<file path="src/rtl/garage_input_conditioner_if.sv">
// Signal bundle between the raw garage inputs, the conditioner and the door FSM.
// The conditioner drives the slave side; whoever supplies raw inputs holds the master side.
`timescale 1ns/1ps

interface garage_input_conditioner_if;
    // No valid/ready handshake here: raw inputs are asynchronous levels, while
    // remote/timer are single-cycle pulses and open/closed are levels, all on clk.
    logic       remote_raw;
    logic       open_raw;
    logic       closed_raw;
    logic       remote;
    logic       open;
    logic       closed;
    logic       timer;
    logic [1:0] dbg_state;

    modport master (
        output remote_raw, open_raw, closed_raw,
        input  remote, open, closed, timer, dbg_state
    );

    modport slave (
        input  remote_raw, open_raw, closed_raw,
        output remote, open, closed, timer, dbg_state
    );
endinterface

</file>
<file path="src/rtl/garage_input_conditioner.sv">
// Synchronizes/debounces the remote button, synchronizes the limit sensors and
// generates the auto-close timer pulse. Define SENSOR_FILTER_EN for 3-sample sensor filtering.
`timescale 1ns/1ps

module garage_input_conditioner #(
    parameter int unsigned DEBOUNCE_CYCLES = 500000,
    parameter int unsigned TIMEOUT_CYCLES  = 1500000000,
    parameter int unsigned CNT_W           = 32
) (
    input  logic                      clk,
    input  logic                      rst_n,
    garage_input_conditioner_if.slave bus
);

    typedef enum logic [1:0] {
        IDLE         = 2'd0,
        PRESS_WAIT   = 2'd1,
        HELD         = 2'd2,
        RELEASE_WAIT = 2'd3
    } db_state_e;

    localparam logic [CNT_W-1:0] DEB_LAST = CNT_W'(DEBOUNCE_CYCLES - 1);
    localparam logic [CNT_W-1:0] TMO_LAST = CNT_W'(TIMEOUT_CYCLES - 1);

    logic [1:0]       remote_sync;
    logic [1:0]       open_sync;
    logic [1:0]       closed_sync;
    logic             remote_s;
    logic             open_s;
    logic             closed_s;

    logic             open_q;
    logic             closed_q;
    logic             remote_q;
    logic             timer_q;

    db_state_e        state_q;
    db_state_e        state_d;
    logic [CNT_W-1:0] dcnt_q;
    logic [CNT_W-1:0] dcnt_d;
    logic             remote_d;

    logic [CNT_W-1:0] tcnt_q;
    logic [CNT_W-1:0] tcnt_d;
    logic             fired_q;
    logic             fired_d;
    logic             timer_d;

    assign remote_s = remote_sync[1];
    assign open_s   = open_sync[1];
    assign closed_s = closed_sync[1];

    always_ff @(posedge clk or negedge rst_n) begin
        if (!rst_n) begin
            remote_sync <= 2'b00;
            open_sync   <= 2'b00;
            closed_sync <= 2'b00;
        end else begin
            remote_sync <= {remote_sync[0], bus.remote_raw};
            open_sync   <= {open_sync[0], bus.open_raw};
            closed_sync <= {closed_sync[0], bus.closed_raw};
        end
    end

`ifdef SENSOR_FILTER_EN
    // Output follows a sensor only once three consecutive samples agree.
    logic [1:0] open_hist;
    logic [1:0] closed_hist;

    always_ff @(posedge clk or negedge rst_n) begin
        if (!rst_n) begin
            open_hist   <= 2'b00;
            closed_hist <= 2'b00;
            open_q      <= 1'b0;
            closed_q    <= 1'b0;
        end else begin
            open_hist   <= {open_hist[0], open_s};
            closed_hist <= {closed_hist[0], closed_s};
            if ((open_s == open_hist[0]) && (open_s == open_hist[1])) begin
                open_q <= open_s;
            end
            if ((closed_s == closed_hist[0]) && (closed_s == closed_hist[1])) begin
                closed_q <= closed_s;
            end
        end
    end
`else
    always_ff @(posedge clk or negedge rst_n) begin
        if (!rst_n) begin
            open_q   <= 1'b0;
            closed_q <= 1'b0;
        end else begin
            open_q   <= open_s;
            closed_q <= closed_s;
        end
    end
`endif

    always_ff @(posedge clk or negedge rst_n) begin
        if (!rst_n) begin
            state_q  <= IDLE;
            dcnt_q   <= '0;
            remote_q <= 1'b0;
        end else begin
            state_q  <= state_d;
            dcnt_q   <= dcnt_d;
            remote_q <= remote_d;
        end
    end

    always_comb begin
        state_d  = state_q;
        dcnt_d   = dcnt_q;
        remote_d = 1'b0;
        case (state_q)
            IDLE: begin
                if (remote_s) begin
                    state_d = PRESS_WAIT;
                    dcnt_d  = '0;
                end
            end
            PRESS_WAIT: begin
                if (!remote_s) begin
                    state_d = IDLE;
                end else if (dcnt_q == DEB_LAST) begin
                    state_d  = HELD;
                    remote_d = 1'b1;
                end else begin
                    dcnt_d = dcnt_q + CNT_W'(1);
                end
            end
            HELD: begin
                if (!remote_s) begin
                    state_d = RELEASE_WAIT;
                    dcnt_d  = '0;
                end
            end
            RELEASE_WAIT: begin
                if (remote_s) begin
                    state_d = HELD;
                end else if (dcnt_q == DEB_LAST) begin
                    state_d = IDLE;
                end else begin
                    dcnt_d = dcnt_q + CNT_W'(1);
                end
            end
            default: begin
                state_d = IDLE;
                dcnt_d  = '0;
            end
        endcase
    end

    // A press accepted on this edge restarts the window and beats a terminal count,
    // so remote and timer can never pulse together.
    always_comb begin
        tcnt_d  = tcnt_q;
        fired_d = fired_q;
        timer_d = 1'b0;
        if (!open_q || remote_d) begin
            tcnt_d  = '0;
            fired_d = 1'b0;
        end else if (!fired_q) begin
            if (tcnt_q == TMO_LAST) begin
                timer_d = 1'b1;
                fired_d = 1'b1;
            end else begin
                tcnt_d = tcnt_q + CNT_W'(1);
            end
        end
    end

    always_ff @(posedge clk or negedge rst_n) begin
        if (!rst_n) begin
            tcnt_q  <= '0;
            fired_q <= 1'b0;
            timer_q <= 1'b0;
        end else begin
            tcnt_q  <= tcnt_d;
            fired_q <= fired_d;
            timer_q <= timer_d;
        end
    end

    assign bus.remote    = remote_q;
    assign bus.open      = open_q;
    assign bus.closed    = closed_q;
    assign bus.timer     = timer_q;
    assign bus.dbg_state = state_q;

endmodule

</file>
<file path="src/flat_wrapper.sv">
// flat-port wrapper written by rule: the top's interface ports become plain ports
module garage_input_conditioner_flat 
#(
    parameter int unsigned DEBOUNCE_CYCLES = 500000,
    parameter int unsigned TIMEOUT_CYCLES  = 1500000000,
    parameter int unsigned CNT_W           = 32
)
  (clk, rst_n, bus_remote_raw, bus_open_raw, bus_closed_raw, bus_remote, bus_open, bus_closed, bus_timer, bus_dbg_state);
  garage_input_conditioner_if bus_i ();
  input  logic clk;
  input  logic rst_n;
  input wire logic [$bits(bus_i.remote_raw)-1:0] bus_remote_raw;
  input wire logic [$bits(bus_i.open_raw)-1:0] bus_open_raw;
  input wire logic [$bits(bus_i.closed_raw)-1:0] bus_closed_raw;
  output wire logic [$bits(bus_i.remote)-1:0] bus_remote;
  output wire logic [$bits(bus_i.open)-1:0] bus_open;
  output wire logic [$bits(bus_i.closed)-1:0] bus_closed;
  output wire logic [$bits(bus_i.timer)-1:0] bus_timer;
  output wire logic [$bits(bus_i.dbg_state)-1:0] bus_dbg_state;
  assign bus_i.remote_raw = bus_remote_raw;
  assign bus_i.open_raw = bus_open_raw;
  assign bus_i.closed_raw = bus_closed_raw;
  assign bus_remote = bus_i.remote;
  assign bus_open = bus_i.open;
  assign bus_closed = bus_i.closed;
  assign bus_timer = bus_i.timer;
  assign bus_dbg_state = bus_i.dbg_state;
  garage_input_conditioner #(.DEBOUNCE_CYCLES(DEBOUNCE_CYCLES), .TIMEOUT_CYCLES(TIMEOUT_CYCLES), .CNT_W(CNT_W)) u_core (.clk(clk), .rst_n(rst_n), .bus(bus_i));
endmodule
</file>
<file path="config.mk">
export PLATFORM = ihp-sg13g2
export DESIGN_NAME = garage_input_conditioner_flat
export DESIGN_NICKNAME = d
export VERILOG_FILES = /design/src/rtl/garage_input_conditioner_if.sv /design/src/rtl/garage_input_conditioner.sv /design/src/flat_wrapper.sv
export SDC_FILE = /design/constraint.sdc
export NUM_CORES = 1
export LEC_CHECK = 0
export BUFFER_PORTS_ARGS = -buffer_cell sg13g2_buf_4
export CORE_MARGIN = 20
export CORE_UTILIZATION = 25
export DETAILED_ROUTE_END_ITERATION = 10
export PLACE_DENSITY = 0.41
export SLEW_MARGIN = 20
export SYNTH_ARGS = -nofsm -noshare
export SYNTH_HDL_FRONTEND = slang
export SYNTH_SLANG_ARGS = --single-unit
</file>
<file path="constraint.sdc">
create_clock -name clk -period 1.95 [get_ports clk]
set_input_delay 0.0975 -clock clk [delete_from_list [all_inputs] [get_ports clk]]
set_output_delay 0.0975 -clock clk [all_outputs]
set_load 0.05 [all_outputs]
</file>
# Word level (Yosys, flattened, before mapping)
# Index checks and enable logic that the tools add are counted.
totals:
  ff_bits: 77
  latch_bits: 0
  ram_bits: 0
  mem_bits_ro: 0
  in_bits: 5
  out_inout_bits: 6
  word_cells: 56
  n_memories: 0
op_classes:
  addsub: 2
  mul: 0
  div: 0
  n_lt_le_gt_ge: 0
  eq_ne: 13
  shift: 0
  mux: 24
  bitwise_logic: 0
  reduce_logical: 6
ops:
  columns: ["op", "n"]
  rows:
  - ["32-bit 2-to-1 mux", 8]
  - ["32-bit case mux with 4 select lines", 1]
  - ["32-bit by 1-bit adder with 32-bit output (second input constant)", 2]
  - ["32-bit by 19-bit equality test with 1-bit output (second input constant)", 1]
  - ["32-bit by 31-bit equality test with 1-bit output (second input constant)", 1]
  - ["2-bit 2-to-1 mux", 6]
  - ["1-bit 2-to-1 mux", 8]
  - ["2-bit case mux with 4 select lines", 1]
  - ["4-bit AND reduction", 2]
  - ["2-bit by 1-bit inequality test with 1-bit output (second input constant)", 3]
  - ["2-bit inequality test (second input constant)", 3]
  - ["2-bit equality test (second input constant)", 2]
  - ["3-bit by 1-bit inequality test with 1-bit output (second input constant)", 1]
  - ["3-bit inequality test (second input constant)", 1]
  - ["2-bit by 1-bit equality test with 1-bit output (second input constant)", 1]
  - ["2-bit logical NOT", 1]
  - ["2-bit AND reduction", 1]
  - ["1-bit logical NOT", 1]
  - ["1-bit logical OR", 1]

# Longest topological paths before layout
# Gate-level depths: netlist (run 1).
depth:
  word_depth: 7
  mapped_depth: 9

# Worst setup path after synthesis (run 1)
# OpenSTA, ideal clock, no wires.
synth_timing:
  path_type: "register -> register"
  start: "register u_core.state_q[0] (netlist: u_core.bus.dbg_state[0])"
  end: "register u_core.fired_q"
  t_arrival_ns: 1.259
  path_slack_ns: 0.571
  stages_incl_launch_ff: 8
  path_cell_list: "dfrbpq_1 -> nand2b_1 -> nor4_1 -> nand4_1 -> o21ai_1 -> buf_8 -> buf_16 -> nor2_2"
synth_between:
  elab_chain_len: 4
synth_lines:
  columns: ["element", "line", "rtl"]
  rows:
  - ["start, declared", "garage_input_conditioner.sv:37", "db_state_e state_q;"]
  - ["start signal, assigned", "garage_input_conditioner.sv:105", "state_q <= state_d;"]
  - ["2-bit by 1-bit equality test with 1-bit output", "garage_input_conditioner.sv:115", "case (state_q)"]
  - ["1-bit 2-to-1 mux", "garage_input_conditioner.sv:115", null]
  - ["1-bit logical OR", "garage_input_conditioner.sv:160", "if (!open_q || remote_d) begin"]
  - ["1-bit 2-to-1 mux", "garage_input_conditioner.sv:160", null]
  - ["via u_core.fired_d", "garage_input_conditioner.sv:46", "logic fired_d;"]
  - ["end signal, assigned", "garage_input_conditioner.sv:180", "fired_q <= fired_d;"]
  - ["end, declared", "garage_input_conditioner.sv:45", "logic fired_q;"]
# The timed path passes the listed nets, and every way through them passes these cells.
# A chain may end at the register's enable or synchronous reset.

# Worst setup path in the final report (run 1)
layout_timing:
  start: "register u_core.dcnt_q[0]"
  end: "register u_core.dcnt_q[27]"
layout_between:
  elab_chain_len: 4
  elab_cells_between_ends: 6
layout_lines:
  columns: ["element", "line", "rtl"]
  rows:
  - ["start, declared", "garage_input_conditioner.sv:39", "logic [CNT_W-1:0] dcnt_q;"]
  - ["start signal, assigned", "garage_input_conditioner.sv:106", "dcnt_q <= dcnt_d;"]
  - ["32-bit by 1-bit adder with 32-bit output or 32-bit by 19-bit equality test with 1-bit output (tied branches)", null, null]
  - ["32-bit 2-to-1 mux *", "garage_input_conditioner.sv:125, garage_input_conditioner.sv:141", null]
  - ["32-bit 2-to-1 mux (on tied branches)", "garage_input_conditioner.sv:139, garage_input_conditioner.sv:123", null]
  - ["32-bit case mux with 4 select lines *", "garage_input_conditioner.sv:115", null]
# Mark *: on every way between the ends. The rest lies on a longest branch, timed or not. The select of a mux whose other input is x is not followed.

==> summary.md, run 1 <==
| Metric | Value |
|---|---|
| Antenna-violating nets left | `0` |
| Switch Pwr | `0.6370 mW` |
| GRT Metal2 Usage | `9.169%` |
| Layout area overhead | `10.91%` |
| Worst EP arrival | `1.85 ns` |
| N_diodes | `0` |
| CTS root buffer | `buf_8` |
| Status | `finished with violations` |
| Sw Share | `15.59%` |
| Site row count | `45` |
| Syn_area_per_cell | `17.54 um2` |
| Max-fanout violation count | `1` |
| Worst Setup Path Type | `reg2reg` |
| Crit path time final | `1.676 ns` |
| CP max FO | `8` |
| Die area | `0.04643 mm2` |
| Total track usage | `4.035%` |
| Total gr overflow | `0` |
| Worst endpoint required time | `2.13 ns` |
| Worst vdd ir | `0.01146 V` |
| I/O Buffers | `10` |
| Worst skew pair latency | `0.30 ns` |
| Final std cells w/o fill | `482` |
| Clock share of power | `43.3%` |
| Flops & latches, synth | `77` |
| Mapped Nets | `444` |
| TAP cells | `0` |
| Wire length per cell | `27.13 um` |
| TritonRoute pass-1 iters | `4` |
| Synth warn | `1` |
| Fill count | `1986` |
| Setup TNS | `0 ns` |
| Mapped Cells | `439` |
| GR Layer Usage Metal4 | `0%` |
| Failing checks | `fanout limit` |
| Post-Syn Area | `0.007698 mm2` |
| Vias | `3149` |
| Post-placement cell count | `458` |
| Postcts setup bufs | `0` |
| Htree depth | `4` |
| Clock transition at the registers of the reported paths | `0.03 ns` |
| Die Y | `215.5 um` |
| Share of layout cells above drive strength 1 | `14.94%` |
| Number of distinct library cells after synthesis | `34` |
| Initial Util | `25.83%` |
| Combinational Power Share | `2.9%` |
| Routed vias/inst | `6.533` |
| WHS | `0.1918 ns` |
| CTS tree | `done` |
| Total clock sinks | `77` |
| DRT iter0 DRCs | `94` |
| Die width | `215.5 um` |
| Post_cts resized | `0` |
| Pint | `3.448 mW` |
| Slew headroom | `80.22%` |
| Startpoint types | `flop` |
| Fmax | `596.5 MHz` |
| Seq/Total Area, Yosys | `49.00%` |
| Nets | `486` |
| Setup-failing EPs final | `0` |
| Max-cap violations | `0` |
| Gpl congestion | `0.4685` |
| DRC Markers | `0` |
| Final Hold Vio Count | `0` |
| Initial antenna violation count | `0` |
| Clock Skew | `0.005233 ns` |
| Unrepaired setup endpoints after global routing | `no` |
| First-pass GRT wire length | `21.25 mm` |
| CP endpoint kind | `flop` |
| Core footprint | `0.02980 mm2` |
| Metal3 Use GR | `7.154%` |
| DP Wirelength | `9.625 mm` |
| Leakage power | `1373 nW` |
| Worst hold-check path type | `reg2reg` |
| Worst slew pin tran | `0.4959 ns` |
| Vias in the first global route | `3318` |
| Pin count of the biggest net entering global routing | `17` |
| Worst-case clock buffer depth | `2` |
| Global route hottest layer | `Metal2` |
| Boundary Pins | `11` |
| CTS buffer count | `17` |
| Pwr Density | `478.6 mW/mm2` |
| Reg power frac | `53.8%` |
| Final Max Tran Viols | `0` |
| Final period utilization | `85.97%` |
| Area occupied by multi-input gates | `0.003400 mm2` |
| Post-Route WL | `13.08 mm` |
| FF+latch area | `0.003772 mm2` |
==> layout by cell type, fill, tap and decap left out, types with 11 or more instances in the layout <==
cell and count:
buf_4 11, nand2_1 28, and2_1 17, nor2_2 21, o21ai_1 33, buf_16 16
nand4_1 30, nor2_1 29, buf_1 31, dfrbpq_1 77, nand3_1 29, inv_1 24
xor2_1 32
==> cell families after synthesis <==
family                 count (synthesis)  synth area share [%]
AND/OR/NAND/NOR                      219                 28.35
flip-flops                            77                 49.00
AO/OA/AOI/OAI                         49                 6.598
buffers and inverters                 48                 6.835
XOR/XNOR                              35                 6.599
multiplexers                          11                 2.616
==> through the flow <==
| step | setup slack (ns) | util [%] | cell area [um2] | power (mW) |
|---|---|---|---|---|
| 6_report | 0.2737 | 28.65 | 8539 | 4.086 |
| 5_1_grt | 0.1267 | 28.65 | 8539 | 4.207 |
| 4_1_cts | 0.2683 | 28.65 | 8539 | 4.122 |
| 3_5_place_dp | 0.2952 | 25.86 | 7708 | 2.332 |
| 3_3_place_gp | 0.2879 | 25.86 | 7708 | 2.330 |
| 2_1_floorplan | 0.5707 | - | 7699 | 2.296 |
==> routing by layer <==
layer	vias up	wire length, um
Metal1	1669	-
Metal2	1458	6515
Metal3	22	6482
Metal4	0	77
Metal5	-	0
==> registers in the layout, indices dropped and copies added, names as in the netlist, 2 cells and up <==
| signal | cells |
|---|---|
| u_core.open_sync | 2 |
| u_core.bus.dbg_state | 2 |
| u_core.remote_sync | 2 |
| u_core.tcnt_q | 32 |
| u_core.closed_sync | 2 |
| u_core.dcnt_q | 32 |
==> synthesized netlist by cell type <==
| master | number | area [um2] |
|---|---|---|
| nor4_2 | 6 | 130.6 |
| a21oi_2 | 9 | 130.6 |
| buf_16 | 3 | 136.1 |
| nor2_1 | 29 | 210.5 |
| xnor2_1 | 3 | 43.55 |
| dfrbpq_1 | 77 | 3772 |
| nand2b_1 | 5 | 45.36 |
| nor2_2 | 21 | 228.6 |
| buf_4 | 2 | 29.03 |
| and2_1 | 17 | 154.2 |
| nand3_1 | 29 | 263.1 |
| buf_1 | 14 | 101.6 |
| nor2b_1 | 3 | 27.22 |
| nor2b_2 | 1 | 12.70 |
| buf_2 | 3 | 27.22 |
| and4_1 | 8 | 116.1 |
| a221oi_1 | 2 | 29.03 |
| mux2_1 | 10 | 181.4 |
| or2_1 | 7 | 63.50 |
| o21ai_1 | 33 | 299.4 |
| nand3b_1 | 2 | 25.40 |
| inv_1 | 21 | 114.3 |
| nor4_1 | 8 | 87.09 |
| nand2_1 | 28 | 203.2 |
| buf_8 | 5 | 117.9 |
| mux2_2 | 1 | 19.96 |
| xor2_1 | 32 | 464.5 |
| and3_1 | 6 | 76.20 |
| a21oi_1 | 3 | 27.22 |
| a22oi_1 | 2 | 21.70 |
| nor3_1 | 10 | 90.72 |
| or3_1 | 7 | 88.91 |
| nand4_1 | 30 | 326.6 |
| nor3_2 | 2 | 32.66 |
==> power by group through the flow <==
stage	combinational (mW)	sequential (mW)	clock [mW]
2_1_floorplan	0.0800	2.22	0
3_3_place_gp	0.113	2.22	0
3_5_place_dp	0.114	2.22	0
4_1_cts	0.120	2.20	1.80
5_1_grt	0.131	2.20	1.87
6_report	0.117	2.20	1.77
==> final timing paths <==
check	from	endpoint	slack, ns	cells after the start
max	u_core.dcnt_q[0]	u_core.dcnt_q[27]	0.27	6
min	u_core.open_sync[0]	u_core.open_sync[1]	0.19	0
max reg2reg	u_core.dcnt_q[0]	u_core.dcnt_q[27]	0.27	6
min reg2reg	u_core.open_sync[0]	u_core.open_sync[1]	0.19	0
max in group asynchronous	rst_n	u_core.bus.remote	1.03	4
min in group asynchronous	rst_n	u_core.open_sync[0]	0.37	2
==> layout make-up <==
cell class	count	share of cell area (%)
multi-input cells	314	39.82
inverters	21	1.339
clock buffers	17	8.776
clock inverters	3	0.1912
repair buffers	50	5.695
flip-flops and latches	77	44.18
==> critical path, stage by stage, from the launching register on <==
cell and delay [ns]:
dfrbpq_1 0.25, nand4_1 0.25, nor4_1 0.48, buf_2 0.24, nand4_1 0.15, xor2_1 0.13
nor2_1 0.05
==> repair_timing <==
action | in CTS | in global routing
endpoints found under the hold margin | 5 | 0
endpoints found under the setup margin | 0 | 0
hold buffers | 4 | 0
Note: power is estimated with default switching activity, not from simulation.
==> run 2: changes to the inputs <==
Settings changed: BUFFER_PORTS_ARGS -buffer_cell sg13g2_buf_4 to default, DONT_BUFFER_PORTS from default to 1.
==> summary.md, run 2 (synthesis gave the netlist of run 1 again) <==
| Metric | Value |
|---|---|
| Die width | `215.5 um (unchanged)` |
| Largest registers | `u_core.dcnt_q (32), u_core.tcnt_q (32)` |
| Failing checks | `fanout limit` |
| Share of layout cells above drive strength 1 | `12.58% (-2.4 points)` |
| Worst vdd ir | `0.003163 V (-72%)` |
| CP delay by family, top | `simple AND/OR/NAND/NOR gates` |
| Worst EP arrival | `1.82 ns (-0.03 ns)` |
| Fill count | `2001 (+0.76%)` |
| Leakage power | `1373 nW (about the same)` |
| Nets | `481 (-1.0%)` |
| Max-fanout violation count | `1 (unchanged)` |
| Commonest non-fill, non-tap cell in the layout | `dfrbpq_1` |
| TAP cells | `0 (unchanged)` |
| Postcts setup bufs | `0 (unchanged)` |
| Worst Setup EP | `u_core.tcnt_q[24]` |
| Initial Util | `25.83% (unchanged)` |
| Vias in the first global route | `3297 (-0.63%)` |
| Slew headroom | `83.29% (+3.1 points)` |
| First-pass GRT wire length | `21.29 mm (+0.17%)` |
| Pin count of the biggest net entering global routing | `40 (+23)` |
| Post-placement cell count | `440 (-3.9%)` |
| Total clock sinks | `77 (unchanged)` |
| DP Wirelength | `8.993 mm (-6.6%)` |
| Setup TNS | `0 ns (unchanged)` |
| Routed vias/inst | `6.507 (-0.40%)` |
| Worst Setup Path Type | `reg2reg` |
| Wire length per cell | `28.28 um (+4.2%)` |
| Worst skew pair latency | `0.30 ns (about the same)` |
| Htree depth | `4 (unchanged)` |
| Worst endpoint required time | `2.12 ns (about the same)` |
| RR Endpoint | `u_core.tcnt_q[24]` |
| Final Max Tran Viols | `0 (unchanged)` |
| Commonest non-fill, non-tap cells in the layout | `dfrbpq_1 (77), buf_1 (35), o21ai_1 (33)` |
| Critical path buffers and inverters | `2 (+1)` |
| Crit path time final | `1.647 ns (-0.02955 ns)` |
| Reg2Reg Setup Slack | `0.30 ns (+0.03 ns)` |
| TritonRoute pass-1 iters | `4 (unchanged)` |
| CP endpoint kind | `flop` |
| Initial antenna violation count | `0 (unchanged)` |
| Fmax | `607.2 MHz (+1.8%)` |
| Worst slew pin tran | `0.4191 ns (-0.07678 ns)` |
| CTS buffer count | `17 (unchanged)` |
| FF-to-FF path depth | `7 (+1)` |
| N_diodes | `0 (unchanged)` |
| Critical Path Most Common Cell | `nand4_1` |
| Unrepaired setup endpoints after global routing | `no` |
| Final Hold Vio Count | `0 (unchanged)` |
| Worst hold-check path type | `reg2reg` |
| DRT iter0 DRCs | `146 (+55%)` |
| Slowest CP cell | `nand4_1` |
| Total track usage | `4.082% (+0.047 points)` |
| CTS tree | `done` |
| Startpoint types | `flop` |
| Crit path depth | `7 (+1)` |
| DRC Markers | `0 (unchanged)` |
| Total gr overflow | `0 (unchanged)` |
| Die area | `0.04643 mm2 (unchanged)` |
| Die Y | `215.5 um (unchanged)` |
| Core footprint | `0.02980 mm2 (unchanged)` |
| CP max FO | `8 (unchanged)` |
| I/O Buffers | `0 (-10)` |
| Antenna-violating nets left | `0 (unchanged)` |
| Status | `finished with violations` |
| CP Launch Point | `u_core.dcnt_q[0]` |
| Setup-failing EPs final | `0 (unchanged)` |
| Final std cells w/o fill | `477 (-1.0%)` |
| Clock transition at the registers of the reported paths | `0.03 ns (about the same)` |
| Post-Route WL | `13.49 mm (+3.2%)` |
| Site row count | `45 (unchanged)` |
| Boundary Pins | `11 (unchanged)` |
| Clock Skew | `0.008017 ns (+0.002784 ns)` |
| Pwr Density | `482.0 mW/mm2 (+0.71%)` |
| Final period utilization | `84.45% (-1.5 points)` |
| Worst path cell trace | `nand4_1 > nor3_2 > nand4_1 > o21ai_1 > buf_2 > buf_1 > nor2_2` |
| Post_cts resized | `0 (unchanged)` |
| RR Startpoint | `u_core.dcnt_q[0]` |
| Gpl congestion | `0.4651 (-0.73%)` |
| Worst-case clock buffer depth | `2 (unchanged)` |
| Vias | `3104 (-1.4%)` |
| Peak per-stage delay on the critical path | `0.29 ns (-0.19 ns)` |
| Layout area overhead | `9.804%` |
| Post-CTS Hold Buffers | `7 (+3)` |
| CTS root buffer | `buf_8` |
| Max-cap violations | `0 (unchanged)` |
[run 2: cell count changes in the layout (fill, tap and decap cells not counted)]
cell           before  now
buf_4              11    1
dlygate4sd3_1       4    7
buf_1              31   35
buf_2               4    2
[run 2: worst register-to-register path: cells and delay by family (launching register included)]
kind,cells,stage delay [ns]
AOI/OAI and AO/OA,1,0.14
buffers and inverters,2,0.42
DFF,1,0.25
and+or+nand+nor,4,0.71
[run 2: final cells by class]
cell class	count	area (um2)	area share (%)
clock inverters	3	16.33	0.1932
multi-input cells	314	3400	40.22
flip-flops and latches	77	3772	44.62
clock buffers	17	749.3	8.865
repair buffers	45	401.0	4.744
inverters	21	114.3	1.352
[run 2: metrics by stage]
stage	worst slack, ns	total power [mW]	util, %	hold WS (ns)	area [um2]
final	0.3032	4.074	28.37	0.1919	8453
after global routing	0.08452	4.194	28.37	0.1662	8453
after CTS	0.2971	4.112	28.12	0.1775	8381
after detailed placement	0.3040	2.298	25.17	0.1301	7501
after global placement	0.3236	2.295	25.17	0.1300	7501
after floorplan	0.5707	2.296	-	0.1297	7699
[run 2: per-layer routing]
metal | track usage (%) | routed length (um) | vias to the layer above | share of wire [%]
Metal2 | 9.448 | 6884 | 1413 | 51
Metal5 | 0 | 0 | - | 0
Metal4 | 0 | 115 | 0 | 0.85
Metal1 | - | - | 1661 | -
Metal3 | 7.102 | 6488 | 30 | 48
[run 2: worst min path at each step]
stage | startpoint | end | slack, ns | depth (start not counted)
2_1_floorplan | bus_closed_raw | u_core.closed_sync[0] | 0.13 | 0
3_3_place_gp | bus_open_raw | u_core.open_sync[0] | 0.13 | 0
3_5_place_dp | bus_remote_raw | u_core.remote_sync[0] | 0.13 | 0
4_1_cts | bus_open_raw | u_core.open_sync[0] | 0.18 | 1
5_1_grt | bus_remote_raw | u_core.remote_sync[0] | 0.17 | 1
6_report | u_core.open_sync[0] | u_core.open_sync[1] | 0.19 | 0
[run 2: power by group]
group          internal (mW)  switching (mW)
registers               2.18          0.0270
clock network           1.23           0.529
logic                 0.0375          0.0735
total                   3.44           0.629
